--- src/rtl/dispatch_unit.sv ---
// Dispatch stage: resolves renamed source operands against the PRF, CDB and a
// readiness scoreboard, allocates ROB/FU numbers and issues one registered RS entry per cycle.
module dispatch_unit #(
    parameter int RS_SIZE  = 64,
    parameter int ROB_SIZE = 64,
    parameter int NUM_FU   = 3
) (
    input  logic        clk,
    input  logic        reset,

    input  logic        in_valid,
    output logic        in_ready,
    input  logic [5:0]  in_physical_rd,
    input  logic [5:0]  in_physical_rs1,
    input  logic [5:0]  in_physical_rs2,
    input  logic [3:0]  in_ALUControl,
    input  logic [31:0] in_imm,
    input  logic        in_LoadStore,
    input  logic        in_ALUSrc,
    input  logic        in_RegWrite,
    input  logic        in_BMS,

    output logic [5:0]  prf_rs1_addr,
    output logic [5:0]  prf_rs2_addr,
    input  logic [31:0] prf_rs1_data,
    input  logic [31:0] prf_rs2_data,

    input  logic        cdb_valid,
    input  logic [5:0]  cdb_tag,
    input  logic [31:0] cdb_value,

    input  logic        rs_free,
    input  logic        rob_retire,

    output logic        out_valid,
    output logic [5:0]  out_physical_rd,
    output logic [5:0]  out_physical_rs1,
    output logic [5:0]  out_physical_rs2,
    output logic [31:0] out_rs1_value,
    output logic [31:0] out_rs2_value,
    output logic        out_rs1_ready,
    output logic        out_rs2_ready,
    output logic [3:0]  out_ALUControl,
    output logic [31:0] out_imm,
    output logic        out_LoadStore,
    output logic        out_ALUSrc,
    output logic        out_RegWrite,
    output logic        out_BMS,
    output logic [1:0]  out_FU_num,
    output logic [5:0]  out_ROB_num,

    output logic [6:0]  rs_credits,
    output logic [6:0]  rob_count
);

    localparam logic [6:0] RS_FULL  = 7'(RS_SIZE);
    localparam logic [6:0] ROB_FULL = 7'(ROB_SIZE);
    localparam logic [1:0] FU_LAST  = 2'(NUM_FU - 1);

    logic [63:0] scoreboard;
    logic [63:0] scoreboard_next;
    logic [5:0]  rob_tail;
    logic [1:0]  fu_ptr;
    logic        fire;
    logic [32:0] rs1_resolved;
    logic [32:0] rs2_resolved;

    // Returns {ready, value}; the CDB bypass covers a producer writing back this very cycle.
    function automatic logic [32:0] resolve(
        input logic [5:0]  tag,
        input logic [31:0] prf_data,
        input logic [63:0] sb,
        input logic        bus_valid,
        input logic [5:0]  bus_tag,
        input logic [31:0] bus_value
    );
        if (tag == 6'd0)
            resolve = {1'b1, 32'd0};
        else if (bus_valid && bus_tag == tag)
            resolve = {1'b1, bus_value};
        else
            resolve = {sb[tag], prf_data};
    endfunction

    assign in_ready     = (rs_credits != 7'd0) && (rob_count != ROB_FULL);
    assign fire         = in_valid && in_ready;
    assign prf_rs1_addr = in_physical_rs1;
    assign prf_rs2_addr = in_physical_rs2;

    always_comb begin
        rs1_resolved = resolve(in_physical_rs1, prf_rs1_data, scoreboard, cdb_valid, cdb_tag, cdb_value);
        rs2_resolved = resolve(in_physical_rs2, prf_rs2_data, scoreboard, cdb_valid, cdb_tag, cdb_value);
    end

    // A new producer's clear is applied after the CDB set so it wins a same-tag collision.
    always_comb begin
        scoreboard_next = scoreboard;
        if (cdb_valid)
            scoreboard_next[cdb_tag] = 1'b1;
        if (fire && in_RegWrite && in_physical_rd != 6'd0)
            scoreboard_next[in_physical_rd] = 1'b0;
        scoreboard_next[0] = 1'b1;
    end

    always_ff @(posedge clk or posedge reset) begin
        if (reset)
            scoreboard <= '1;
        else
            scoreboard <= scoreboard_next;
    end

    always_ff @(posedge clk or posedge reset) begin
        if (reset) begin
            rs_credits <= RS_FULL;
            rob_count  <= 7'd0;
            rob_tail   <= 6'd0;
            fu_ptr     <= 2'd0;
        end else begin
            if (fire && !rs_free)
                rs_credits <= rs_credits - 7'd1;
            else if (!fire && rs_free && rs_credits != RS_FULL)
                rs_credits <= rs_credits + 7'd1;

            if (fire && !rob_retire)
                rob_count <= rob_count + 7'd1;
            else if (!fire && rob_retire && rob_count != 7'd0)
                rob_count <= rob_count - 7'd1;

            if (fire) begin
                rob_tail <= rob_tail + 6'd1;
                fu_ptr   <= (fu_ptr == FU_LAST) ? 2'd0 : fu_ptr + 2'd1;
            end
        end
    end

    // Output fields hold their last value between fires; only the strobe drops.
    always_ff @(posedge clk or posedge reset) begin
        if (reset) begin
            out_valid        <= 1'b0;
            out_physical_rd  <= 6'd0;
            out_physical_rs1 <= 6'd0;
            out_physical_rs2 <= 6'd0;
            out_rs1_value    <= 32'd0;
            out_rs2_value    <= 32'd0;
            out_rs1_ready    <= 1'b0;
            out_rs2_ready    <= 1'b0;
            out_ALUControl   <= 4'd0;
            out_imm          <= 32'd0;
            out_LoadStore    <= 1'b0;
            out_ALUSrc       <= 1'b0;
            out_RegWrite     <= 1'b0;
            out_BMS          <= 1'b0;
            out_FU_num       <= 2'd0;
            out_ROB_num      <= 6'd0;
        end else begin
            out_valid <= fire;
            if (fire) begin
                out_physical_rd  <= in_physical_rd;
                out_physical_rs1 <= in_physical_rs1;
                out_physical_rs2 <= in_physical_rs2;
                out_rs1_ready    <= rs1_resolved[32];
                out_rs1_value    <= rs1_resolved[31:0];
                out_rs2_ready    <= rs2_resolved[32];
                out_rs2_value    <= rs2_resolved[31:0];
                out_ALUControl   <= in_ALUControl;
                out_imm          <= in_imm;
                out_LoadStore    <= in_LoadStore;
                out_ALUSrc       <= in_ALUSrc;
                out_RegWrite     <= in_RegWrite;
                out_BMS          <= in_BMS;
                out_FU_num       <= fu_ptr;
                out_ROB_num      <= rob_tail;
            end
        end
    end

endmodule

--- config.mk ---
export PLATFORM = asap7
export DESIGN_NAME = dispatch_unit
export DESIGN_NICKNAME = d
export VERILOG_FILES = /design/src/rtl/dispatch_unit.sv
export SDC_FILE = /design/constraint.sdc
export NUM_CORES = 1
export LEC_CHECK = 0
export BUFFER_PORTS_ARGS = -buffer_cell BUFx2_ASAP7_75t_R
export CORE_MARGIN = 0.75
export CORE_UTILIZATION = 55
export CORNER = BC
export DETAILED_ROUTE_END_ITERATION = 10
export GPL_TIMING_DRIVEN = 0
export PLACE_DENSITY_LB_ADDON = 0.3
export RECOVER_POWER = 25
export REMOVE_ABC_BUFFERS = 1
export SYNTH_ARGS = -nofsm -noshare
export SYNTH_HDL_FRONTEND = slang
export SYNTH_SLANG_ARGS = --single-unit
export TNS_END_PERCENT = 100
--- constraint.sdc ---
# times in ps, capacitances in fF
create_clock -name clk -period 1470 [get_ports clk]
set_input_delay 294 -clock clk [delete_from_list [all_inputs] [get_ports clk]]
set_output_delay 294 -clock clk [all_outputs]
set_load 2 [all_outputs]
# Word level (Yosys, flattened, before mapping)
# Cells that the tools add are included.
[totals]
regBits = 218
input_bits = 166
elab_cells = 84
[classes]
addsub = 6
magnitude_cmp = 6
n_eq_ne = 5
n_mux = 19
bitwise = 3
reduce_logical = 24
[ops]
columns = ["op", "count"]
rows = [
  ["$mux W33", 4],
  ["$mux W64", 2],
  ["$and A64 B64 Y64", 1],
  ["$not A64 Y64", 1],
  ["$or A64 B64 Y64", 1],
  ["$lt A6 B7 Y1 const B", 4],
  ["$mux W7", 4],
  ["$add A7 B1 Y7 const B", 2],
  ["$logic_and A1 B1 Y1", 14],
  ["$ne A7 B7 Y1 const B", 2],
  ["$reduce_bool A7 Y1", 2],
  ["$sub A7 B1 Y7 const B", 2],
  ["$bmux W1 S6", 2],
  ["$demux W1 S6", 2],
  ["$eq A6 B6 Y1", 2],
  ["$ge A6 B1 Y1 const B", 2],
  ["$logic_not A6 Y1", 2],
  ["$add A6 B1 Y6 const B", 1],
  ["$reduce_bool A6 Y1", 1],
  ["$mux W1", 4],
  ["$reduce_bool A2 Y1", 2],
  ["$logic_not A1 Y1", 3],
  ["$add A2 B1 Y2 const B", 1],
  ["$eq A2 B2 Y1 const B", 1],
  ["$mux W2", 1],
]

# Longest topological paths before layout
# Gate-level depths: netlist (run 1).
[depth]
word_depth = 8
depth_mapped = 12
mapped_depth_nobuf = 10

# Least setup slack after synthesis (run 1)
# OpenSTA, ideal clock, no wires.
[synth_timing]
path_kind = "in2out"
from = "input in_physical_rs1[0]"
to = "output prf_rs1_addr[0]"
t_arrival_ps = 306.6
required_time_ps = 1176.0
path_slack_ps = 869.4
path_stages = 1
n_path_buf = 1
path_cell_list = "BUFx2"
[synth_rtl]
columns = ["element", "line", "rtl"]
rows = [
  ["start: declaration", "14", "input logic [5:0] in_physical_rs1,"],
  ["end: declaration", "23", "output logic [5:0] prf_rs1_addr,"],
]
# No word-level cell between the ends.

# Worst setup path in the final report (run 1)
[layout_timing]
from = "input in_valid"
to = "register out_rs1_value[24]"
[layout_between]
elab_chain_len = 1
[layout_rtl]
columns = ["element", "line", "rtl"]
rows = [
  ["start: declaration", "11", "input logic in_valid,"],
  ["$logic_and A1 B1 Y1", "86", "assign fire = in_valid && in_ready;"],
  ["end signal: assignment", "162", "out_rs1_value <= rs1_resolved[31:0];"],
  ["end: declaration", "39", "output logic [31:0] out_rs1_value,"],
]
# Every way passes these cells.
# A chain may end at the register's enable or synchronous reset.

==> results of run 1 <==
## metrics by stage
stage | hold slack (ps) | instance area, um2 | std cells
2_1_floorplan | 37.28 | 185.0 | 1452
3_3_place_gp | 38.05 | 212.6 | 1911
3_5_place_dp | 38.46 | 214.4 | 1917
4_1_cts | 38.67 | 221.4 | 1965
5_1_grt | 39.07 | 221.3 | 1967
6_report | 38.60 | 221.3 | 1967
## logic make-up after synthesis
| logic type | count (synthesis) | share of synthesized area |
|---|---|---|
| adders and majority gates | 2 | 0.002219 |
| DFF | 218 | 0.4491 |
| buffers and inverters | 328 | 0.09881 |
| other | 1 | 0.0002377 |
| and+or+nand+nor | 345 | 0.1680 |
| xor gates and xnor gates | 28 | 0.02441 |
| AOI/OAI and AO/OA | 422 | 0.2572 |
## cells in the final DEF (no fill, tap or decap), drive strengths merged
cell,instances
OA22,2
AOI21,34
INV,220
DFFASRHQN,218
OR2,18
OR5,6
AND3,11
OA211,58
TIEHI,218
AND4,9
XOR2,16
OA21,145
AND2,77
FA,2
NAND2,80
AOI22,2
AO33,2
OAI21,62
OR4,9
AO32,5
OR3,119
AND5,2
AO21,47
BUF,380
AO22,33
NOR2,14
XNOR2,12
OAI22,32
## flip-flops by register name, summed over array words and instances (netlist names)
register and flops:
scoreboard 63, out_imm 32, out_rs1_value 32, out_rs2_value 32, rob_count 7, rs_credits 7
out_ROB_num 6, out_physical_rd 6, out_physical_rs1 6, out_physical_rs2 6, rob_tail 6, out_ALUControl 4
fu_ptr 2, out_FU_num 2, out_ALUSrc 1, out_BMS 1, out_LoadStore 1, out_RegWrite 1
out_rs1_ready 1, out_rs2_ready 1, out_valid 1
## worst min path at each step
stage / end / slack, ps / cells after the start
floorplan: out_rs1_value[0] / 37 / 1
global placement: out_rs1_value[20] / 38 / 1
detailed placement: out_rs1_value[15] / 38 / 1
CTS: out_rs1_value[15] / 39 / 1
global route: out_rs1_value[2] / 39 / 1
finish: out_rs1_value[15] / 39 / 1
## worst max-delay path: cells and delay by family
family / cells / cell delay [ps]
buffers and inverters: 7 / 179
AND/OR/NAND/NOR: 2 / 156
AO/OA/AOI/OAI: 1 / 11
## cell type report
class | instances | area (um2) | share of cell area
multi-input combinational | 797 | 83.14 | 0.3757
tap | 134 | 3.907 | 0.01766
clock inverter | 1 | 0.07290 | 0.0003294
tie | 218 | 9.535 | 0.04309
sequential | 218 | 82.64 | 0.3734
timing repair buffer | 333 | 25.41 | 0.1148
inverter | 219 | 9.652 | 0.04361
clock buffer | 47 | 6.955 | 0.03142
## metal layers
metal  wire, um  share of wire  vias up
M4          653           0.15      198
M5          147          0.034        0
M1            -              -     5192
M2         1455           0.33     7794
M3         2113           0.48     1262
M6            0              0        0
M7            0              0        -
## power breakdown
group	leakage [nW]	internal (W)	switching, W	total (W)
Sequential	26.5	0.000252	0.0000377	0.000290
Clock	5.90	0.000118	0.0000790	0.000197
Combinational	80.2	0.000116	0.000110	0.000226
Total	113	0.000486	0.000227	0.000712
==> out/summary.md, run 1 <==
### Worst setup path
* out_rs1_value[11] — worst r2r dst
* 756 ps — CP Data Arrival Time
* BUFx2 -> INVx1 -> BUFx12f -> BUFx12f -> OR2x6 -> INVx5 -> NAND2x1 -> BUFx6f -> BUFx12f -> OAI22x1 — list of cells traversed by the critical path
* register — Crit. End Element
* in_valid — Worst Setup SP
* 1527 ps — Required @ worst endpoint
* input port — category of the worst setup path launch point
* 121 ps — Crit path largest cell delay
* NAND2x1 — slowest stage cell, crit path
* rob_count[2] — beginning of the worst register-to-register path
* 8 — number of cells on the worst reg-to-reg path
* 892 ps — flop-to-flop setup slack
* out_rs1_value[24] — Critical Path Sink
* input port to register — kind of critical path
* 118 — highest fanout seen on the critical path
* BUFx12f — Top cell by count, worst path

### Pwr
* 0.0007124 W — Total Power Consumption
* 112.6 nW — Static Leakage
* 3219 nW/um2 — Power Dens Cells
* 1053 uV — worst voltage drop across the vdd grid

### STA
* 1.431 GHz — achievable frequency
* 0 — final-report setup violation count
* 0.4753 — final period utilization
* false — setup repair after global routing missed its margin
* -0.1067 — normalized max-slew margin
* 5.340 ps — worst clock skew on the final layout
* 698.7 ps — final critical delay including setup and external delays
* 94 — number of max-slew violations in the final report
* 354.1 ps — slew at the pin closest to its max-slew limit
* 0 ps — setup TNS
* 771.3 ps — slack of the critical path
* 0 — Final Hold Vio Count

### Synth
* DFFASRHQNx1, INVx1, OA21x2, OR3x1, BUFx2 — Synth top cells by count
* DFFASRHQNx1 — predominant post-synthesis flop cell
* DFFASRHQNx1 — dominant cell type by area after synthesis
* 38 — Distinct cells, synth
* 218 — flip-flop and latch count after synthesis
* 1 — warning count from the yosys run
* 1344 — gate count of the mapped netlist
* 1.000 — async set or reset register ratio after synthesis
* 0.1369 um2 — synthesized area divided by synthesized cell count
* 184.0 um2 — summed instance area of the synthesized netlist
* DFFASRHQNx1, OA21x2, OR3x1, INVx1, OAI21x1 — synth top area cells
* DFFASRHQNx1 — count leader, synth
* 0.4491 — sequential cell area fraction in the yosys report
* 0.4491 — share of the synthesized area in the top cell type

### Min path
* register to register — Hold WC Path Type
* out_rs1_value[15] — start point of the worst min-delay path

### Route
* 7.344 — via/cell ratio
* 4 — number of search-and-repair iterations in the first detailed-routing pass
* 0 — number of design rule violations left after detail routing
* 415 — number of DRC markers after the initial detailed-route iteration
* 14446 — via total after detailed routing
* 0 — ANT nets after route
* 4369 um — final WL
* 2.221 um — Routed wire per std cell

### Cells and area
* 1718 — count of fill cells added during filler insertion
* 1981 — net count of the finished layout
* 20.28% — layout overhead on the synthesized area
* 0.3906 — fraction of layout cells with a size suffix above 1
* 0 — Inserted Diodes
* 0.6703 — fraction of the core area covered by cells at the end of the flow

### GRT
* 6700 um — wire length of the first global-routing pass
* 0.2677 — M3 Usage GRT
* 0 — grt ovf
* 0.3171 — M2 Use GR
* 0.03305 — M4 track utilization from global routing
* 12872 — vias in the first global route
* 119 — maximum number of pins on one net before global-route repair
* M2 — Most Crowded Layer GR
* 0.1309 — Tot GR Track Use

### Clock network
* 0 — total of hold buffers inserted after clock tree synthesis
* 218 — Num Clock Sinks
* 1 — H-tree Lvls
* BUFx4 — Root Buffer Master
* 0 — Post-CTS Setup Repair Bufs
* 12 ps — clock-pin slew reported for the worst setup and hold paths after clock tree synthesis
* 0 — CTS resizes
* 26 — Inserted Clock Buffers
* built — CTS tree
* 73 ps — clock latency on the worst-skew pair
* 3 — Max Root-Sink Buffers

### Place
* 0.6193 — gp weighted congestion
* 325 — number of port buffers
* 758.8 ps — pre-CTS setup slack
* 3206 um — HPWL after DPL

### Outcome
* complete, but fails checks — outcome
* capacitance limit, slew limit — violations in the final reports

### Floorplan
* 330.2 um2 — core region area
* 0.5573 — initial cell density of the core
* 19.79 um — Die H
* 391.6 um2 — full die area
* 19.79 um — Die Span X
* 326 — number of ports placed on the die boundary
* 67 — standard-cell row count

### Flow run
* 1 — max-capacitance violation count

Note: power is estimated with default switching activity, not from simulation.
==> run 2, diff against run 1 <==
Settings changed: ABC_AREA set to 1.
Clock period 1470 ps to 730 ps, I/O delays scaled along.
==> out/summary.md, run 2 <==
### Outcome
* finished, final reports clean — outcome

### Cells and area
* 1817 — count of fill cells added during filler insertion, +5.8%
* 225.6 um2 — fin area, +1.9%
* 2068 — net count of the finished layout, +4.4%
* 21.64% — layout overhead on the synthesized area
* BUFx2, INVx1, DFFASRHQNx1, TIEHIx1, AO21x1 — commonest cells after routing, fill and taps aside
* BUFx2 — most common library cell in the layout ignoring fill and taps
* 85.19 um2 — combined area of the multi-input logic cells, +2.5%
* 63 — flip-flop count of the largest register after layout, unchanged
* 0 — Inserted Diodes, unchanged
* 82.64 um2 — total area of sequential cells, unchanged
* 0.3097 — fraction of layout cells with a size suffix above 1, -0.08096
* scoreboard — largest register by flop count

### Route
* 0 — ANT nets after route, unchanged
* 0 — number of design rule violations left after detail routing, unchanged
* 14670 — via total after detailed routing, +1.6%
* 4656 um — final WL, +6.6%
* 1412 um — sum of routed wire segments on M2, -3.0%
* 2.272 um — Routed wire per std cell, +2.3%
* 2244 um — detailed-routed wire length on M3, +6.2%
* 402 — number of DRC markers after the initial detailed-route iteration, -3.1%
* 7.160 — via/cell ratio, -2.5%
* 4 — number of search-and-repair iterations in the first detailed-routing pass, unchanged
* 755 um — M4 WL, +16%

### Clock network
* 75 ps — clock latency on the worst-skew pair, +2 ps
* 0 — total of hold buffers inserted after clock tree synthesis, unchanged
* 12 ps — clock-pin slew reported for the worst setup and hold paths after clock tree synthesis, about the same
* 0 — Post-CTS Setup Repair Bufs, unchanged
* 26 — Inserted Clock Buffers, unchanged
* BUFx4 — Root Buffer Master
* 3 — Max Root-Sink Buffers, unchanged
* 1 — H-tree Lvls, unchanged
* 0 — CTS resizes, unchanged
* 218 — Num Clock Sinks, unchanged
* built — CTS tree

### Worst setup path
* 794 ps — Required @ worst endpoint, -733 ps
* 116 ps — Crit path largest cell delay, -5 ps
* input port — category of the worst setup path launch point
* 13 — number of cells on the worst reg-to-reg path, +5
* 3 — Critical path buffers and inverters, -4
* rs_credits[2] — beginning of the worst register-to-register path
* 550 ps — CP Data Arrival Time, -206 ps
* BUFx2 -> INVx1 -> NAND2x1 -> AO21x1 -> NOR2x2 -> BUFx16f -> OR2x2 -> AO32x1 — list of cells traversed by the critical path
* buffers and inverters — kind of cell with the highest combined delay on the critical path
* register — Crit. End Element
* 8 — count of cell instances traversed by the critical path, -2
* 44 — highest fanout seen on the critical path, -63%
* input port to register — kind of critical path
* in_physical_rs2[0] — Worst Setup SP
* INVx1 — slowest stage cell, crit path

### Pwr
* 2003 uV — worst voltage drop across the vdd grid, +90%
* 111.3 nW — Static Leakage, -1.2%
* 0.0005725 W — net load switching power, +150%
* 0.229 — power share of the clock group, -0.047
* 7251 nW/um2 — Power Dens Cells, +130%
* 0.376 — share of power burned in registers, -0.031
* 0.394 — power share of the combinational group, +0.077
* 0.001636 W — Total Power Consumption, +130%
* 0.3500 — Switching Share, +0.03188
* 0.001063 W — Int Pwr, +120%

### Synth
* 1408 — gate count of the mapped netlist, +4.8%
* 34 — Distinct cells, synth, -11%
* 185.4 um2 — summed instance area of the synthesized netlist, +0.78%
* 0.1317 um2 — synthesized area divided by synthesized cell count, -3.8%
* 1 — warning count from the yosys run, unchanged
* 0.4456 — share of the synthesized area in the top cell type, -0.003496
* INVx1, DFFASRHQNx1, AO21x1, NAND2x1, NOR2x1 — Synth top cells by count
* INVx1 — count leader, synth
* 1.000 — async set or reset register ratio after synthesis, unchanged
* DFFASRHQNx1, AO21x1, INVx1, NAND2x1, AOI21x1 — synth top area cells
* 218 — flip-flop and latch count after synthesis, unchanged
* 0.4456 — sequential cell area fraction in the yosys report, -0.003496
* DFFASRHQNx1 — predominant post-synthesis flop cell
* DFFASRHQNx1 — dominant cell type by area after synthesis

### GRT
* 0 — grt ovf, unchanged
* 6971 um — wire length of the first global-routing pass, +4.0%
* 57 — maximum number of pins on one net before global-route repair, -52%
* 0.1385 — Tot GR Track Use, +0.007561
* 13411 — vias in the first global route, +4.2%

### STA
* 0 — final-report setup violation count, unchanged
* 0 ps — setup TNS, unchanged
* 0.06316 — normalized max-slew margin, +0.1698
* 0 — number of max-slew violations in the final report, -100%
* 299.8 ps — slew at the pin closest to its max-slew limit, -54.35 ps
* 7.145 ps — worst clock skew on the final layout, +1.806 ps
* 0.6652 — final period utilization
* false — setup repair after global routing missed its margin
* 0 — Final Hold Vio Count, unchanged
* 485.6 ps — final critical delay including setup and external delays
* 244.4 ps — slack of the critical path, -526.9 ps
* 2.059 GHz — achievable frequency

### Floorplan
* 19.86 um — Die H, +0.36%
* 19.86 um — Die Span X, +0.36%
* 394.5 um2 — full die area, +0.73%
* 326 — number of ports placed on the die boundary, unchanged
* 67 — standard-cell row count, unchanged
* 0.5600 — initial cell density of the core, +0.002713
* 331.2 um2 — core region area, +0.30%

### Place
* 0.6143 — gp weighted congestion, -0.81%
* 325 — number of port buffers, unchanged
* 3426 um — HPWL after DPL, +6.8%
* 207.0 ps — pre-CTS setup slack, -551.7 ps
* 220.0 um2 — Cell Area, Placed, +2.6%

### Min path
* register to register — Hold WC Path Type
* fu_ptr[0] — start point of the worst min-delay path
* 1 — WHS Path Cells, unchanged

### Flow run
* 0 — max-capacitance violation count, -1

==> run 2: worst paths after layout <==
| path | to | slack, ps |
|---|---|---|
| setup reg to reg | rob_count[6] | 375 |
| hold reg to reg | fu_ptr[0] | 42 |
| setup / recovery | out_rs2_value[14] | 244 |
| min in group asynchronous | out_imm[28] | 134 |
| hold / removal | fu_ptr[0] | 42 |
| max in group asynchronous | scoreboard[37] | 284 |
==> run 2: cell type report <==
type	instances	area share
multi-input cells	846	0.3776
flip-flops and latches	218	0.3663
repair buffers	337	0.1188
inverters	253	0.04931
tie cells	218	0.04227
clock buffers	43	0.02831
well taps	134	0.01732
==> run 2: power by group through the flow <==
| stage | registers [W] | clock network [W] | logic (W) |
|---|---|---|---|
| finish | 0.000615 | 0.000375 | 0.000645 |
| global route | 0.000621 | 0.000392 | 0.000674 |
| CTS | 0.000615 | 0.000377 | 0.000647 |
| detailed placement | 0.000624 | 0 | 0.000645 |
| global placement | 0.000632 | 0 | 0.000633 |
| floorplan | 0.000624 | 0 | 0.000476 |
==> run 2: worst reg2reg max path: stages, from the launching register on <==
cell and delay, ps:
DFFASRHQNx1 58, NAND2x2 21, NOR2x2 14, NAND2x2 17, NAND3x2 41, BUFx16f 38, NOR2x2 23, INVx2 17
FAx1 30, AOI21x1 18, NAND2x1 16, OAI21x1 10, OAI21x1 8, XOR2x2 27
==> run 2: kinds of logic (layout without fill, tap and decap cells) <==
family,after synthesis,count (layout),share of synthesized area
buffers and inverters,343,633,0.09537
AND/OR/NAND/NOR,367,367,0.1808
adder cells (fa/ha/maj),2,2,0.002201
AO/OA/AOI/OAI,446,446,0.2489
XOR/XNOR,31,31,0.02689
flip-flops,218,218,0.4456
other,1,218,0.0002359
==> run 2: layer usage <==
layer	global-route usage	vias up	part of all wire
M5	0.03379	2	0.052
M7	0	-	0
M1	-	5325	-
M4	0.03614	277	0.16
M6	0	0	0.00043
M3	0.2896	1299	0.48
M2	0.3191	7767	0.30
==> run 2: per-stage QoR <==
step / utilization / instances / hold WS (ps)
after floorplan: - / 1535 / 39.71
after global placement: 0.6522 / 1994 / 40.56
after detailed placement: 0.6642 / 2006 / 41.53
after CTS: 0.6835 / 2049 / 41.78
after global routing: 0.6812 / 2049 / 43.94
final: 0.6812 / 2049 / 41.84
==> run 3, diff against run 2 <==
Settings changed: ABC_AREA 1 to 0.
Clock period 730 ps to 490 ps, I/O delays scaled along.
==> out/summary.md, run 3 (synthesized netlist as in run 1, its figures left out) <==
### STA
* 363.0 ps — slew at the pin closest to its max-slew limit, +63.18 ps
* 38.58 ps — WHS, -3.256 ps
* 6.949 ps — worst clock skew on the final layout, -0.1961 ps
* 1.924 GHz — achievable frequency
* 1.061 — final period utilization
* 519.7 ps — final critical delay including setup and external delays
* 0 — Final Hold Vio Count, unchanged
* 55 — final-report setup violation count, +55
* 108 — number of max-slew violations in the final report, +108
* -29.66 ps — slack of the critical path, -274.1 ps
* -0.1343 — normalized max-slew margin, -0.1974
* -1107 ps — setup TNS, -1107 ps

### Clock network
* 12 ps — clock-pin slew reported for the worst setup and hold paths after clock tree synthesis, about the same
* BUFx4 — Root Buffer Master
* 1 — H-tree Lvls, unchanged
* 26 — Inserted Clock Buffers, unchanged
* 3 — Max Root-Sink Buffers, unchanged
* 218 — Num Clock Sinks, unchanged
* built — CTS tree
* 74 ps — clock latency on the worst-skew pair, about the same

### Route
* 4 — number of search-and-repair iterations in the first detailed-routing pass, unchanged
* 0 — number of design rule violations left after detail routing, unchanged
* 428 — number of DRC markers after the initial detailed-route iteration, +6.5%
* 4447 um — final WL, -4.5%
* 7.321 — via/cell ratio, +2.3%
* 14415 — via total after detailed routing, -1.7%
* 0 — ANT nets after route, unchanged
* 2152 um — detailed-routed wire length on M3, -4.1%
* 659 um — M4 WL, -13%
* 1492 um — sum of routed wire segments on M2, +5.7%
* 2.259 um — Routed wire per std cell, -0.61%

### Pwr
* 0.276 — power share of the clock group, +0.047
* 112.8 nW — Static Leakage, +1.3%
* 9678 nW/um2 — Power Dens Cells, +33%
* 0.0006868 W — net load switching power, +20%
* 0.3203 — Switching Share, -0.02964
* 0.002144 W — Total Power Consumption, +31%
* 3161 uV — worst voltage drop across the vdd grid, +58%
* 0.406 — share of power burned in registers, +0.030
* 0.318 — power share of the combinational group, -0.076
* 0.001457 W — Int Pwr, +37%

### Flow run
* 1 — max-capacitance violation count, +1

### Worst setup path
* register — Crit. End Element
* register — category of the worst setup path launch point
* 575 ps — CP Data Arrival Time, +25 ps
* register to register — kind of critical path
* 545 ps — Required @ worst endpoint, -249 ps
* 119 — highest fanout seen on the critical path, +170%

### Cells and area
* 0 — Inserted Diodes, unchanged
* 0.3918 — fraction of layout cells with a size suffix above 1, +0.08217
* scoreboard — largest register by flop count
* 1983 — net count of the finished layout, -4.1%
* 63 — flip-flop count of the largest register after layout, unchanged
* BUFx2, DFFASRHQNx1, TIEHIx1 — commonest cells after routing, fill and taps aside
* 20.40% — layout overhead on the synthesized area
* BUFx2 — most common library cell in the layout ignoring fill and taps

### Floorplan
* 19.79 um — Die H, -0.36%
* 67 — standard-cell row count, unchanged
* 391.6 um2 — full die area, -0.72%
* 19.79 um — Die Span X, -0.36%
* 326 — number of ports placed on the die boundary, unchanged
* 0.5573 — initial cell density of the core, -0.002713
* 330.2 um2 — core region area, -0.30%

### Place
* 325 — number of port buffers, unchanged
* 3206 um — HPWL after DPL, -6.4%
* 0.6193 — gp weighted congestion, +0.81%
* -36.96 ps — pre-CTS setup slack, -244.0 ps

### Min path
* register to register — Hold WC Path Type

### Outcome
* capacitance limit, slew limit, setup timing — violations in the final reports
* complete, but fails checks — outcome

### GRT
* 119 — maximum number of pins on one net before global-route repair, +110%
* 0.1310 — Tot GR Track Use, -0.007489
* 6703 um — wire length of the first global-routing pass, -3.8%
* 0 — grt ovf, unchanged
* 12875 — vias in the first global route, -4.0%

-- run 3: routing by layer --
metal	global-route usage	part of all wire
M2	0.3175	0.34
M3	0.2677	0.48
M4	0.03305	0.15
M5	0.02396	0.032
M6	0	0
M7	0	0
-- run 3: worst paths after layout --
| check | startpoint | endpoint | slack [ps] | cells after the start |
|---|---|---|---|---|
| worst max-delay path | rob_count[2] | scoreboard[57] | -30 | 7 |
| worst min-delay path | out_rs1_value[15] | out_rs1_value[15] | 39 | 1 |
| worst max register to register | rob_count[2] | scoreboard[57] | -30 | 7 |
| worst min register to register | out_rs1_value[15] | out_rs1_value[15] | 39 | 1 |
| max in group asynchronous | reset | scoreboard[52] | 103 | 5 |
| min in group asynchronous | reset | rs_credits[3] | 108 | 2 |
-- run 3: per-stage QoR --
| stage | cell area, um2 | util | cells |
|---|---|---|---|
| final | 221.5 | 0.6710 | 1969 |
| after global routing | 221.5 | 0.6710 | 1969 |
| after CTS | 221.5 | 0.6708 | 1965 |
| after detailed placement | 214.4 | 0.6493 | 1917 |
| after global placement | 212.6 | 0.6438 | 1911 |
| after floorplan | 185.0 | - | 1452 |
-- run 3: power by group through the flow --
| stage | sequential [W] | clock (W) | combinational (W) |
|---|---|---|---|
| final | 0.000871 | 0.000592 | 0.000681 |
| after detailed placement | 0.000880 | 0 | 0.000672 |
| after global routing | 0.000877 | 0.000616 | 0.000709 |
| after global placement | 0.000891 | 0 | 0.000661 |
| after CTS | 0.000867 | 0.000594 | 0.000674 |
| after floorplan | 0.000875 | 0 | 0.000480 |
-- run 3: layout make-up --
cell class,count,area [um2]
multi-input combinational,799,83.49
clock buffer,47,6.955
clock inverter,1,0.07290
fill,1718,108.6
inverter,219,9.652
tie,218,9.535
tap,134,3.907
sequential,218,82.64
timing repair buffer,333,25.30
-- run 3: critical path: stages, from the launching register on --
cell and delay, ps:
DFFASRHQNx1 63, AND4x2 41, AO33x2 56, OR2x6 46, INVx5 29, NAND2x2 79, OR3x1 38, OA21x2 23
-- run 3: what timing repair did --
item                                    in CTS  in global routing
gates cloned                                 0                  2
setup buffers                                0                  2
pin swaps                                    0                  4
resized for setup                            1                  1
hold buffers                                 0                  0
endpoints found under the setup margin      32                127
